===== config.mk =====
export PLATFORM = ihp-sg13g2
export DESIGN_NAME = ssp_rx_drain_ctrl
export DESIGN_NICKNAME = d
export VERILOG_FILES = /design/src/rtl/ssp_rx_drain_ctrl.sv
export SDC_FILE = /design/constraint.sdc
export NUM_CORES = 1
export LEC_CHECK = 0
export BUFFER_PORTS_ARGS = -buffer_cell sg13g2_buf_2
export CORE_MARGIN = 20
export CORE_UTILIZATION = 49
export CTS_BUF_LIST = sg13g2_buf_4
export CTS_CLUSTER_SIZE = 5
export DETAILED_ROUTE_END_ITERATION = 10
export PLACE_DENSITY = 0.91
export SYNTH_ARGS = -nofsm -noshare
export SYNTH_HDL_FRONTEND = slang
export SYNTH_SLANG_ARGS = --single-unit

===== constraint.sdc =====
create_clock -name PCLK -period 0.95 [get_ports PCLK]
set_clock_uncertainty 0.05 [all_clocks]
set_input_delay 0.19 -clock PCLK [delete_from_list [all_inputs] [get_ports PCLK]]
set_output_delay 0.19 -clock PCLK [all_outputs]
set_load 0.05 [all_outputs]

===== src/rtl/ssp_rx_drain_ctrl.sv =====
// ssp_rx_drain_ctrl
// Receive-side drain controller for the 4-deep SSP receive FIFO. On a full
// indication it issues four read strobes, packs the returned bytes into a
// 32-bit word and offers it downstream on valid/ready. The FIFO read port is
// shared with a host requester, which is only granted while the controller
// is idle and not starting a burst.
module ssp_rx_drain_ctrl (
    input  logic        PCLK,
    input  logic        CLEAR,
    input  logic        auto_en,
    input  logic        SSPRXINTR,
    input  logic [7:0]  PRDATA,
    output logic        fifo_psel,
    output logic        fifo_pwrite,
    output logic        fifo_clear_b,
    input  logic        host_psel,
    input  logic        host_pwrite,
    output logic        host_pready,
    output logic [7:0]  host_prdata,
    output logic [31:0] word_data,
    output logic        word_valid,
    input  logic        word_ready,
    output logic [15:0] drained_words
);

    typedef enum logic [1:0] {
        IDLE = 2'd0,
        RD   = 2'd1,
        LAST = 2'd2,
        OUT  = 2'd3
    } state_t;

    state_t      state_reg;
    state_t      state_next;
    logic [1:0]  cnt_reg;
    logic [1:0]  cnt_next;
    logic [15:0] drained_reg;
    logic        start;
    logic        host_own;
    logic        accept;

    // A burst starts from IDLE on a full FIFO with auto drain enabled; the
    // host only owns the bus in IDLE cycles that are not starting a burst.
    assign start    = (state_reg == IDLE) && auto_en && SSPRXINTR;
    assign host_own = (state_reg == IDLE) && !start && !CLEAR;
    assign accept   = (state_reg == OUT) && word_ready;

    assign fifo_clear_b  = ~CLEAR;
    assign host_prdata   = PRDATA;
    assign word_valid    = (state_reg == OUT);
    assign drained_words = drained_reg;

    // State and strobe counter register
    always_ff @(posedge PCLK) begin
        if (CLEAR) begin
            state_reg <= IDLE;
            cnt_reg   <= 2'd0;
        end else begin
            state_reg <= state_next;
            cnt_reg   <= cnt_next;
        end
    end

    // Next-state logic: four strobes in RD, one capture cycle in LAST, then
    // hold the word in OUT until it is accepted
    always_comb begin
        state_next = state_reg;
        cnt_next   = cnt_reg;
        case (state_reg)
            IDLE: begin
                cnt_next = 2'd0;
                if (start) begin
                    state_next = RD;
                end
            end
            RD: begin
                cnt_next = cnt_reg + 2'd1;
                if (cnt_reg == 2'd3) begin
                    state_next = LAST;
                end
            end
            LAST: begin
                cnt_next   = 2'd0;
                state_next = OUT;
            end
            OUT: begin
                cnt_next = 2'd0;
                if (word_ready) begin
                    state_next = IDLE;
                end
            end
            default: begin
                state_next = IDLE;
                cnt_next   = 2'd0;
            end
        endcase
    end

    // FIFO port mux: controller strobes during RD, host passthrough while it
    // owns the bus, otherwise quiet; everything is blocked while CLEAR is high
    always_comb begin
        fifo_psel   = 1'b0;
        fifo_pwrite = 1'b0;
        host_pready = 1'b0;
        if (!CLEAR) begin
            if (state_reg == RD) begin
                fifo_psel = 1'b1;
            end else if (host_own) begin
                fifo_psel   = host_psel;
                fifo_pwrite = host_pwrite;
                host_pready = 1'b1;
            end
        end
    end

    // Byte lanes: PRDATA lags its strobe by one cycle, so lane k is loaded
    // in RD with cnt = k+1, and the last lane in LAST
    generate
        for (genvar gi = 0; gi < 4; gi++) begin : lane_g
            logic [7:0] lane_reg;
            logic       cap;

            if (gi == 3) begin : last_lane_g
                assign cap = (state_reg == LAST);
            end else begin : rd_lane_g
                assign cap = (state_reg == RD) && (cnt_reg == 2'(gi + 1));
            end

            // Capture this lane's byte from the FIFO read data
            always_ff @(posedge PCLK) begin
                if (CLEAR) begin
                    lane_reg <= 8'd0;
                end else if (cap) begin
                    lane_reg <= PRDATA;
                end
            end

            assign word_data[gi*8 +: 8] = lane_reg;
        end
    endgenerate

    // Count words accepted downstream; wraps at 16 bits
    always_ff @(posedge PCLK) begin
        if (CLEAR) begin
            drained_reg <= 16'd0;
        end else if (accept) begin
            drained_reg <= drained_reg + 16'd1;
        end
    end

endmodule

Word level (Yosys, flattened, before mapping) --
Cells that the tools add are included.
Cells by class: $add $sub $neg 2, reductions and logical operators 13, bitwise gates (word level) 1, muxes and demuxes 14, equality and inequality tests 9
Operator list (number):
- $add 16x1->16 const B | 1
- $mux 1 | 9
- $eq 2x2->1 const B | 4
- $logic_and 1x1->1 | 8
- $pmux 2 s4 | 1
- $mux 2 | 3
- $eq 2x1->1 const B | 2
- $ne 2x2->1 const B | 2
- $pmux 2 s2 | 1
- $reduce_and 3->1 | 1
- $reduce_or 3->1 | 1
- $add 2x1->2 const B | 1
- $logic_not 1->1 | 2
- $logic_not 2->1 | 1
- $ne 2x1->1 const B | 1
- $not 1->1 | 1
Word-level totals: output and inout bits 61, register bits after elaboration 52, input bits 15, logic and storage cells 46

Depth between registers and ports, before layout --
Gate-level depths: netlist (run 1).
depth after elaboration 9, mapped depth 6, mapped depth without buffers 4

Worst setup path before layout (run 1) --
OpenSTA, ideal clock, no wires.
path type register to register, start point register drained_reg[1] (netlist: drained_words[1]), end point register drained_reg[12] (netlist: drained_words[12]), required time 0.774 ns, library setup time 0.126 ns, data arrival time 1.014 ns, cell stages (with the launch flop) 6, buffers on the path 1, period minus slack after synthesis 1.190 ns, slack -0.240 ns, path through dfrbpq_1 > and4_1 > nand3_1 > buf_4 > or3_1 > a21oi_1
Between the ends: word-level cells in the longest chain between the ends 1
Ends and longest elaborated chain:
- start, declared | line 37 | logic [15:0] drained_reg;
- start signal, assigned | line 147 | drained_reg <= drained_reg + 16'd1;
- $add 16x1->16 | line 147
Every way passes these cells. A chain may end at the register's enable or synchronous reset.

Worst setup path after layout (run 1) --
start point register state_reg[1], end point register drained_reg[13] (netlist: drained_words[13])
Between the ends: word-level cells in the longest chain between the ends 2
Ends and longest elaborated chain:
- start, declared | line 33 | state_t state_reg;
- start signal, assigned | line 59 | state_reg <= state_next;
- $eq 2x2->1 | line 46 | assign accept = (state_reg == OUT) && word_ready;
- $logic_and 1x1->1 | line 46
Every way passes these cells.

==> results of run 1 <==
-- layout make-up --
type                       count  area (um^2)
clock inverter                 7         38.1
inverter                       7         43.5
clock buffer                   9          131
tie                           52          377
fill                         295         1780
multi-input combinational    176         1960
timing repair buffer         145         1710
sequential                    52         2570
-- metrics by stage --
step                      cells  setup slack [ns]  TNS [ns]  util [%]
final                       448            -0.297     -9.26      79.3
after global routing        448            -0.367    -12.31      79.3
after CTS                   441            -0.229     -7.06      73.8
after detailed placement    410            -0.123     -3.49      67.2
after global placement      410           -0.0944     -2.29      67.2
after floorplan             308            -0.114    -0.920         -
-- per-layer routing --
layer / vias up / track usage, %
Metal1: 1223 / -
Metal2: 1152 / 22.9
Metal3: 126 / 11.4
Metal4: 5 / 0.391
Metal5: - / 0
-- worst max-delay path, stage by stage, from the launching register on --
cell	delay [ns]
dfrbpq_2	0.22
buf_2	0.09
buf_8	0.07
nand4_1	0.18
nor4_2	0.22
buf_1	0.13
a21o_1	0.12
a21oi_2	0.06
-- report_power, final --
group	total (mW)	internal [mW]	switching, mW
Combinational	0.248	0.0783	0.170
Sequential	2.97	2.96	0.00518
Clock	0.868	0.372	0.496
Total	4.08	3.41	0.670
-- what timing repair did --
action | 4_1_cts | 5_1_grt
setup buffers | 16 | 12
setup endpoints to repair | 51 | 67
pin swaps | 15 | 29
gates resized for setup | 47 | 86
-- final timing paths --
path,start,end,depth (start not counted)
setup / recovery,state_reg[1],drained_words[13],7
hold / removal,PRDATA[5],lane_g[3].lane_reg[5],3
setup reg to reg,state_reg[1],drained_words[13],7
hold reg to reg,lane_g[3].lane_reg[6],lane_g[3].lane_reg[6],2
-- kinds of logic (layout without fill, tap and decap cells) --
| group | count (synthesis) | after routing |
|---|---|---|
| AO/OA/AOI/OAI | 52 | 52 |
| buffers and inverters | 28 | 168 |
| flip-flops | 52 | 52 |
| other | 1 | 52 |
| AND/OR/NAND/NOR | 107 | 107 |
| multiplexers | 8 | 8 |
| XOR/XNOR | 9 | 9 |
-- cells in the final DEF (no fill, tap or decap), drive strengths merged --
cell type	netlist	routed
buf	21	154
tiehi	1	52
dfrbpq	52	52
nand2	49	49
a21oi	35	35
o21ai	15	15
inv	7	14
nor2	14	14
and2	13	13
mux2	8	8
nand4	7	7
or3	6	6
xnor2	5	5
nand3	4	4
xor2	4	4
and3	3	3
nand2b	2	2
and4	2	2
nor3	2	2
nor2b	2	2
nand3b	1	1
or2	1	1
nor4	1	1
a21o	1	1
a22oi	1	1
==> impl_summary.md, run 1 <==
Setup path
The worst setup path is captured at a flip-flop. The setup slack of the worst register-to-register path is -0.30 ns. The setup path with the least slack is of type reg2reg. The worst path required time is a little over 1 ns. The arrival time of data at the critical path endpoint is between 1 and 1.5 ns. The highest fanout seen on the critical path is 4. STA classifies the critical path startpoint as a flip-flop.

Timing
The count of endpoints failing hold in the final timing report came to 0. At the pin with the least slew margin, the transition time is roughly 0.25 ns. Measured against its own limit, the worst slew margin works out to about nine tenths. The smallest clock period supported by the final layout is computed as 1.25 ns.

Setup repair after global routing could not meet its margin everywhere. The final worst slack is -0.297 ns. Based on the critical path, the design can be clocked at up to 802 MHz.

The number of max-fanout violations in the final report is 0. The share of the cycle needed by the critical path after routing is 131%. The final count of pins violating max slew was 0. Setup violations remaining at the end of the flow were counted as 55. The worst hold margin is 0.113 ns.

Yosys
The synthesized netlist devotes between 2 and 3% of its cell area to XOR and XNOR gates. The most area-hungry cell type in the Yosys netlist is dfrbpq_1. The synthesized netlist contains 29 unique library cells. In this run the mean area of a mapped cell was 17.4 um^2. The number of synthesized register bits is 52. The prevailing post-synth register cell is dfrbpq_1. In this run the cell area of the synthesized design comes to approximately 4500 um^2. After synthesis, the largest family of logic cells by area is simple AND/OR/NAND/NOR gates.

Yosys instantiated no cell more often than dfrbpq_1. Counting instances in the post-synthesis netlist gives the leading cell types as dfrbpq_1, nand2_1, a21oi_1. The count of yosys warnings during synthesis is 1.

The area fraction of the dominant cell type after synthesis is 56.8%. The synthesized-area fraction occupied by and/or/nand/nor cells is 20.9%. The mux cell area share after synthesis is approximately 3.2%. The synthesized netlist cell count is 257.

The proportion of synthesized chip area in sequential cells is 56.8%. The complex-gate fraction of the synthesized area is roughly a tenth. By area the synthesized netlist is led by dfrbpq_1, nand2_1, a21oi_1, mux2_1, o21ai_1.

Floorplanning
The width of the die is 136 um. The die boundary height is around 140 um. The tapcell count is 0. The placeable core region is between 8000 and 9000 um^2. In this run the count of I/O pins placed on the die edge is 76. The initial core utilization is 52.0%. The floorplan die area is 18400 um^2.

The floorplan row count is 24.

Clocking
Clock tree synthesis found a total of 52 sinks. In this run the deepest clock path goes through 2 buffers. Clock-pin slew was measured on the worst setup and hold paths at roughly 0.05 ns. The count of hold-fix buffers inserted at cts is 0.

TritonCTS built the clock tree. The root cell of the clock tree is buf_4. The number of clock buffers added by TritonCTS is 9.

The H-tree level count is 3. The later-pin clock latency in the skew report is about 0.23 ns.

Layout
The register with the most flip-flops in the layout has 32 of them. The repair_antennas step left the layout with diodes totalling 0. The number of nets in the layout is 458. The final instance area is between 6000 and 7000 um^2. The area added between synthesis and finish is 52.6%.

The proportion of layout cells with a drive suffix above 1 is 45.5%.

Route
The number of vias after detailed routing is approximately 2500. Routed signal wires occupy layers up through Metal5. The detailed router put a total of 6560 um of wire on Metal2. The remaining design rule violation count is 0.

Wires add up to 12300 um. The DRC marker count from the first detailed-route iteration is between 200 and 250. After detailed routing, the Metal4 layer carries approximately 1000 um of wire. The Metal3 layer wire length in the routed design is between 4000 and 5000 um. The first detailed-routing pass ran for 4 iterations.

The via-per-instance ratio is 5.59. The residual antenna-violating net count after detailed routing is 0. The routed length per placed instance is ~27 um.

Placement
The area after detailed placement is 5790 um^2. The count of buffers inserted at the top-level ports is 75. The congestion estimate from routability-driven global placement came to approximately 0.56. The post-DP HPWL is 8200 um.

Power
The power per unit of standard cell area is ~600 nW/um^2. After layout, the design draws a total of between 4 and 5 mW. The static leakage power is approximately 180 nW.

IR analysis of the VDD net gives a maximum drop of between 9 and 10 mV.

GRT
The number of antenna violations at the first check in global routing was 0. The first global-routing pass estimated about 16000 um of wire. For this run, the total global-route usage over all layers was measured as under 10%. The overflow left after global routing is 0. The number of global-route vias before repair is between 2000 and 2500. The maximum number of pins on one net before global-route repair is 9.

Run status
The run finished, with violations left. The checks that failed: setup timing.

Flow run
Max-cap violations in this run came to 0.

Min path
In this run the worst hold path is classified as in2reg.
(Power assumes the default switching activity.)
==> run 2, diff against run 1 <==
- SETUP_SLACK_MARGIN: default -> 0.02
==> run 2 against run 1 <==
The run still ends with setup timing unresolved. Final area decreased by 2.8%. Sequential share of layout area up 1.1 points. Hold slack lost 0.0085 ns.
==> impl_summary.md, run 2 (synthesis gave the netlist of run 1 again) <==
Placement
The worst setup timing slack at the placement stage is -0.174 ns. The number of placed instances, taps included, is 411. During placement, the flow inserted port buffers numbering 75. Once detailed placement completed, the half-perimeter wirelength came to ~8300 um. At the end of routability-driven placement, the weighted congestion stood at roughly 0.56. Summing all placed instances gives a cell area of just under 6000 um^2.

Layout
The number of diodes is 0. In the layout the commonest cells are buf_2, tiehi, dfrbpq_1. The number of nets in the layout is around 450.

Once layout is complete, the utilization of the core stands at between 70% and 80%. The leading cell type in the layout, fill and taps excluded is buf_2. The number of fillers in the final layout is 340. The finished layout holds roughly 440 standard cells, fillers aside. The proportion of layout cells with a drive suffix above 1 is 39.1%. The final instance area is approximately 6600 um^2. The register with the most flip-flops in the layout has 32 of them. Relative to the synthesized area, the layout overhead comes to 48.3%.

Setup path
The kind of critical path is reg2reg. The dominant delay contributor by cell family on the critical path is buffers and inverters. The worst setup path is launched from a flip-flop. Of all nets on the critical path, the largest fanout is 8. For this design, the slowest cell found on the critical path is dfrbpq_2. The buffers plus inverters on the worst setup path is 5. The worst setup path is captured at a flip-flop. The critical path's most frequent cell is buf_8. On the worst path, the slowest cell contributes a delay of around 0.22 ns. Data on the critical path is required at its endpoint by 1.00 ns.

The signal on the critical path passes through buf_8 -> buf_1 -> buf_16 -> nand3b_1 -> buf_4 -> or2_1 -> buf_8 -> nand2_1 -> a21oi_1. For the worst setup path, the data arrival time is 1.24 ns.

Clocking
The later-pin clock latency in the skew report is ~0.23 ns. The number of buffers created by CTS is 9. The largest buffer count on any clock path is 2. TritonCTS built the clock tree. The H-tree level count is 3. The clock sink count is 52. The tree is rooted in a buf_4. The clock-pin slew reported for the worst setup and hold paths after clock tree synthesis is around 0.050 ns.

GRT
Across every metal layer, demand over resource in global routing totals ~8%. The number of global-route vias before repair is around 2400. Summed over all layers, the global routing overflow is 0. The maximum number of pins on one net before global-route repair is 9. The wire length of the first global-routing pass is roughly 16000 um. The number of antenna violations at the first check in global routing is 0.

Floorplanning
After floorplanning, the core was divided into 24 placement rows. The floorplan die area is approximately 18000 um^2. The flow inserted 0 tap cells. The width of the die is between 100 and 150 um.

The placeable core region is roughly 8600 um^2. During I/O placement, the number of pins put on the boundary was 76. The die is between 100 and 150 um tall.

For this configuration, the core starts out at a cell density of about half.

Route
The length of routed wiring on Metal2 is around 5900 um. Across all layers, the routed design uses around 2300 vias. The first detailed-routing pass ran for 4 iterations. The amount of wire on Metal4 after detailed routing is 636 um. The remaining design rule violation count is 0. The residual antenna-violating net count after detailed routing is 0. Using the TritonRoute via totals, the vias-per-cell ratio works out to around 5.2.

The routed design has roughly 11000 um of wire. The routed length per placed instance is about 25 um. The first routing iteration left approximately 140 violations. In the detailed route, the total length drawn on Metal3 is approximately 4400 um.

Timing
The number of max-fanout violations in the final report was 0. Headroom to the max-slew limit came out at 93.6%. The share of the cycle needed by the critical path after routing is 125%. The final count of pins violating max slew is 0. The final worst slack is -0.234 ns. The count of endpoints failing hold in the final timing report is 0. Setup violations remaining at the end of the flow were counted as 53. After routing, the total negative slack on setup checks comes to -7.50 ns. Timing would allow up to roughly 840 MHz. The slew at the pin closest to its max-slew limit is around 0.16 ns. The shortest period the worst path allows is 1.18 ns. Setup repair after global routing could not meet its margin everywhere.

Power
Summed over all nets, the switching power comes to between 600 and 700 uW. The peak ir drop on the vdd network is 5.50 mV. The internal cell power is between 3 and 4 mW. In this run the power density over the cells is approximately 610 nW/um^2. The switching share of total power is around 16%. The sequential share of power is ~73%.

The clock group share of total power is 21.1%. The proportion of power drawn by combinational gates is between 6 and 7%. The static leakage power is between 150 and 200 nW.

Run status
The final reports fail on setup timing. The run finished, with violations left.

Flow run
The max capacitance violation total is 0.

Min path
The min-delay analysis places its worst path in the category in2reg.
## run 2: worst paths after layout
| kind | startpoint | endpoint | slack, ns | depth (start not counted) |
|---|---|---|---|---|
| min | PRDATA[7] | lane_g[0].lane_reg[7] | 0.10 | 3 |
| max reg2reg | state_reg[1] | lane_g[2].lane_reg[3] | -0.23 | 9 |
| min reg2reg | cnt_reg[0] | cnt_reg[0] | 0.25 | 1 |
| max | state_reg[1] | lane_g[2].lane_reg[3] | -0.23 | 9 |
## run 2: power groups by stage
stage | clock (mW) | combinational [mW] | sequential, mW
finish | 0.861 | 0.254 | 2.97
global route | 0.973 | 0.273 | 2.96
CTS | 0.888 | 0.234 | 2.96
detailed placement | 0 | 0.205 | 3.01
global placement | 0 | 0.201 | 3.01
floorplan | 0 | 0.123 | 3.01
## run 2: area by class of cell
cell class              count  area, um^2  share of cell area (%)
clock buffers               9         131                    1.96
clock inverters             7        38.1                   0.573
inverters                   7        38.1                   0.573
multi-input cells         176        1840                    27.7
flip-flops and latches     52        2570                    38.7
tie cells                  52         377                    5.68
repair buffers            139        1650                    24.9
## run 2: layer usage
metal | GRT usage (%) | up-vias | share of wire (%)
Metal3 | 11.9 | 84 | 40
Metal1 | - | 1215 | -
Metal5 | 0 | - | 0.064
Metal2 | 22.3 | 1019 | 54
Metal4 | 0 | 2 | 5.8
## run 2: what timing repair did
item	CTS	global route
setup buffers	16	2
pin swaps	20	8
endpoints found under the setup margin	61	66
gates cloned	0	0
gates resized for setup	56	40
hold buffers	0	0
## run 2: worst min-delay path: stages
cell and delay, ns:
buf_2 0.07, nand2_1 0.04, a21oi_1 0.05
## run 2: stage by stage
step | power (mW) | hold WS, ns
global placement | 3.21 | 0.229
CTS | 4.09 | 0.0846
finish | 4.08 | 0.105
floorplan | 3.14 | 0.207
global route | 4.21 | 0.0994
detailed placement | 3.21 | 0.234
==> run 3, diff against run 2 <==
- CORE_MARGIN: 20 -> 22
- clock period: 0.95 -> 1 ns (I/O delays scaled with it)
==> run 3 against run 2 <==
The flow still finishes with violations (setup timing). Sequential power down 5%. Die area grew 6.0%. Setup slack got worse by 0.0012 ns. Utilization shrank 1.9 points. Hold slack improved by 0.032 ns. Final area increased by 2.0%. Power decreased by 4.1%. Flip-flop and latch count unchanged. Clock-buffer cell count stayed put. Non-clock buffer count is 5 higher. First-iteration DRC count is 20% higher.
==> impl_summary.md, run 3 (synthesis gave the netlist of run 1 again) <==
Setup path
The launch point of the critical path is state_reg[1]. For the worst setup path, the data required time is between 1 and 1.5 ns. In this run the worst setup path terminates at lane_g[0].lane_reg[1]. The launch instance of the worst register-to-register path is state_reg[1]. The worst setup path is captured at a flip-flop.

The worst register-to-register path ends at lane_g[0].lane_reg[1]. For this run, the slowest stage of the critical path takes approximately 0.20 ns. The launching element type of the critical path is a flip-flop. Among the stages of the critical path, the cell type that occurs most often is buf_1. The depth of the worst register-to-register path is 8. The highest fanout seen on the critical path is 5.

Traced cell by cell, the critical path runs through buf_8 -> buf_1 -> nand3b_1 -> buf_4 -> buf_1 -> buf_2 -> o21ai_1 -> a21oi_2. Data arrives at the worst endpoint at between 1 and 1.5 ns. The cell with the largest stage delay on the worst path is dfrbpq_2. The worst setup path is of the reg2reg kind.

The setup check on the worst reg-to-reg path leaves a slack of -0.24 ns.

Layout
The leading cell type in the layout, fill and taps excluded is buf_2. The net count of the finished layout is ~460. The post-route netlist has a little under half of its cells at a drive strength greater than 1.

Relative to the synthesized area, the layout overhead comes to 51.4%. The repair_antennas step left the layout with diodes totalling 0. Cells fill between 70% and 80% of the core in the end. The flip-flop count of the largest register, all copies and words added is 32. The library cells used most frequently in the layout, excluding fill and tap cells, are buf_2, tiehi, dfrbpq_1.

GRT
The global routing usage summed across all routing layers is approximately 8%. The number of global-route vias before repair is 2452. For this run, global-route usage on Metal4 was measured as less than 1%.

Entering global routing, the biggest net connects 9 pins. The wire length of the first global-routing pass is 16700 um. In the global route stage, Metal3 resource usage came out at approximately an eighth.

The number of antenna violations at the first check in global routing came to 0. The most utilized layer in the global route result is Metal2. The global routing Metal2 resource utilization is 20.3%. The overflow left after global routing is 0.

Timing
The setup-violating endpoint count in the final report is 46. The slew at the pin closest to its max-slew limit is around 0.25 ns. Setup repair after global routing could not meet its margin everywhere. The routed design could run at a clock period as short as approximately 1.2 ns. The count of endpoints failing hold in the final timing report is 0. The number of max-fanout violations in the final report is 0.

The worst hold margin is roughly 0.14 ns. The final worst slack is -0.235 ns. The upper clock frequency limit is 809 MHz.

In the finished design, the share of the clock period the worst path needs comes to 124%. The final count of pins violating max slew is 0. Measured against its own limit, the worst slew margin works out to 90.1%.

Clocking
Counting the buffers created by CTS gives 9. The root cell of the clock tree is buf_4. The later-pin clock latency in the skew report is between 0.2 and 0.25 ns. The largest buffer count on any clock path is 2. The clock tree from TritonCTS is done. The H-tree level count is 3. Clock-pin slew was measured on the worst setup and hold paths at 0.05 ns. The count of hold-fix buffers inserted at cts is 0. The clock net in this run drives a total of 52 sinks.

Floorplanning
The floorplan row count is 25. The tapcell count is 0. The die boundary height is 140 um. Once the floorplan was initialized, standard cells occupied about half of the core. The floorplan die area is between 15000 and 20000 um^2. After floorplanning, the core was sized to cover 9030 um^2. The die is ~140 um wide. between 70 and 80 I/O pins were placed.

Run status
The flow ran to the end, but the final reports show violations. The checks that failed: setup timing.

Route
The amount of wire on Metal4 after detailed routing is about 500 um. The total wire length after detailed routing is about 12000 um. The DRC marker count from the first detailed-route iteration is 169. Detailed routing inserted a total of about 2400 vias. In this run the remaining antenna-violating nets after routing total 0. In the final routing, the length of wire on Metal2 measures 6380 um. The routed design uses 4870 um of Metal3 wire.

In the routed layout, each cell is associated on average with a via count of around 5.4. The number of detailed-route iterations in the first pass is 4. For this run, design rule violations remaining after detail routing come to 0.

The routed length per placed instance is approximately 26 um.

Min path
In this run the most critical hold path is launched from PRDATA[6]. The worst hold path class is in2reg.

Power
The static leakage power is around 200 nW. The clock group share of total power is 20.8%. For this design the ratio of total power to cell area is 577 nW/um^2. The peak ir drop on the vdd network is 4.81 mV. Net switching is between 15 and 20% of the power.

The internal cell power is about 3.3 mW. The share of total power dissipated in sequential elements is 72.0%. In this run the power spent charging and discharging nets is 640 uW.

The proportion of power drawn by combinational gates is ~7.2%.

Placement
Prior to clock tree synthesis, the placed netlist has a worst setup slack of -0.117 ns. In this run the tool buffered the top-level ports with 75 buffer cells. Once detailed placement completed, the half-perimeter wirelength came to 8390 um.

The final weighted congestion in routability-driven placement is between 0.5 and 0.6.

Flow run
Across the run, the number of max-cap violations was 0.
-- run 3: repair_timing --
action / 4_1_cts / 5_1_grt
hold endpoints to repair: 0 / 0
pin swaps: 22 / 36
setup endpoints to repair: 40 / 63
resized for setup: 41 / 78
setup buffers: 40 / 9
-- run 3: worst min path at each step --
stage	end	cells past startpoint	slack, ns
after floorplan	cnt_reg[0]	1	0.21
after global placement	cnt_reg[0]	1	0.23
after detailed placement	cnt_reg[0]	1	0.24
after CTS	lane_g[3].lane_reg[7]	3	0.11
after global routing	lane_g[3].lane_reg[7]	3	0.12
final	lane_g[0].lane_reg[6]	3	0.14
-- run 3: layout make-up --
| type | instances | area (um^2) |
|---|---|---|
| fill | 380 | 2240 |
| multi-input combinational | 176 | 1990 |
| inverter | 7 | 43.5 |
| sequential | 52 | 2570 |
| timing repair buffer | 144 | 1630 |
| clock inverter | 7 | 38.1 |
| tie | 52 | 377 |
| clock buffer | 9 | 131 |
-- run 3: stage by stage --
step | total power, mW | area, um^2 | std cells | TNS [ns]
2_1_floorplan | 2.98 | 4900 | 308 | -0.324
3_3_place_gp | 3.05 | 5740 | 404 | -0.596
3_5_place_dp | 3.05 | 5740 | 404 | -1.69
4_1_cts | 3.89 | 6350 | 446 | -4.96
5_1_grt | 4.02 | 6790 | 447 | -9.36
6_report | 3.91 | 6790 | 447 | -6.05
-- run 3: power by group through the flow --
stage | Sequential [mW] | Clock, mW | Combinational [mW]
detailed placement | 2.86 | 0 | 0.193
floorplan | 2.86 | 0 | 0.116
global placement | 2.86 | 0 | 0.189
CTS | 2.82 | 0.831 | 0.237
finish | 2.82 | 0.815 | 0.280
global route | 2.81 | 0.910 | 0.297
-- run 3: worst max-delay path, delay by kind of cell, from the launching register on --
kind                   cells  cell delay (ns)
flip-flops                 1             0.20
buffers and inverters      5             0.48
AO/OA/AOI/OAI              2             0.24
AND/OR/NAND/NOR            1             0.14
-- run 3: layer usage --
layer	vias to the layer above	part of all wire [%]
Metal1	1220	-
Metal3	89	41
Metal5	-	0.27
Metal4	4	4.2
Metal2	1103	54
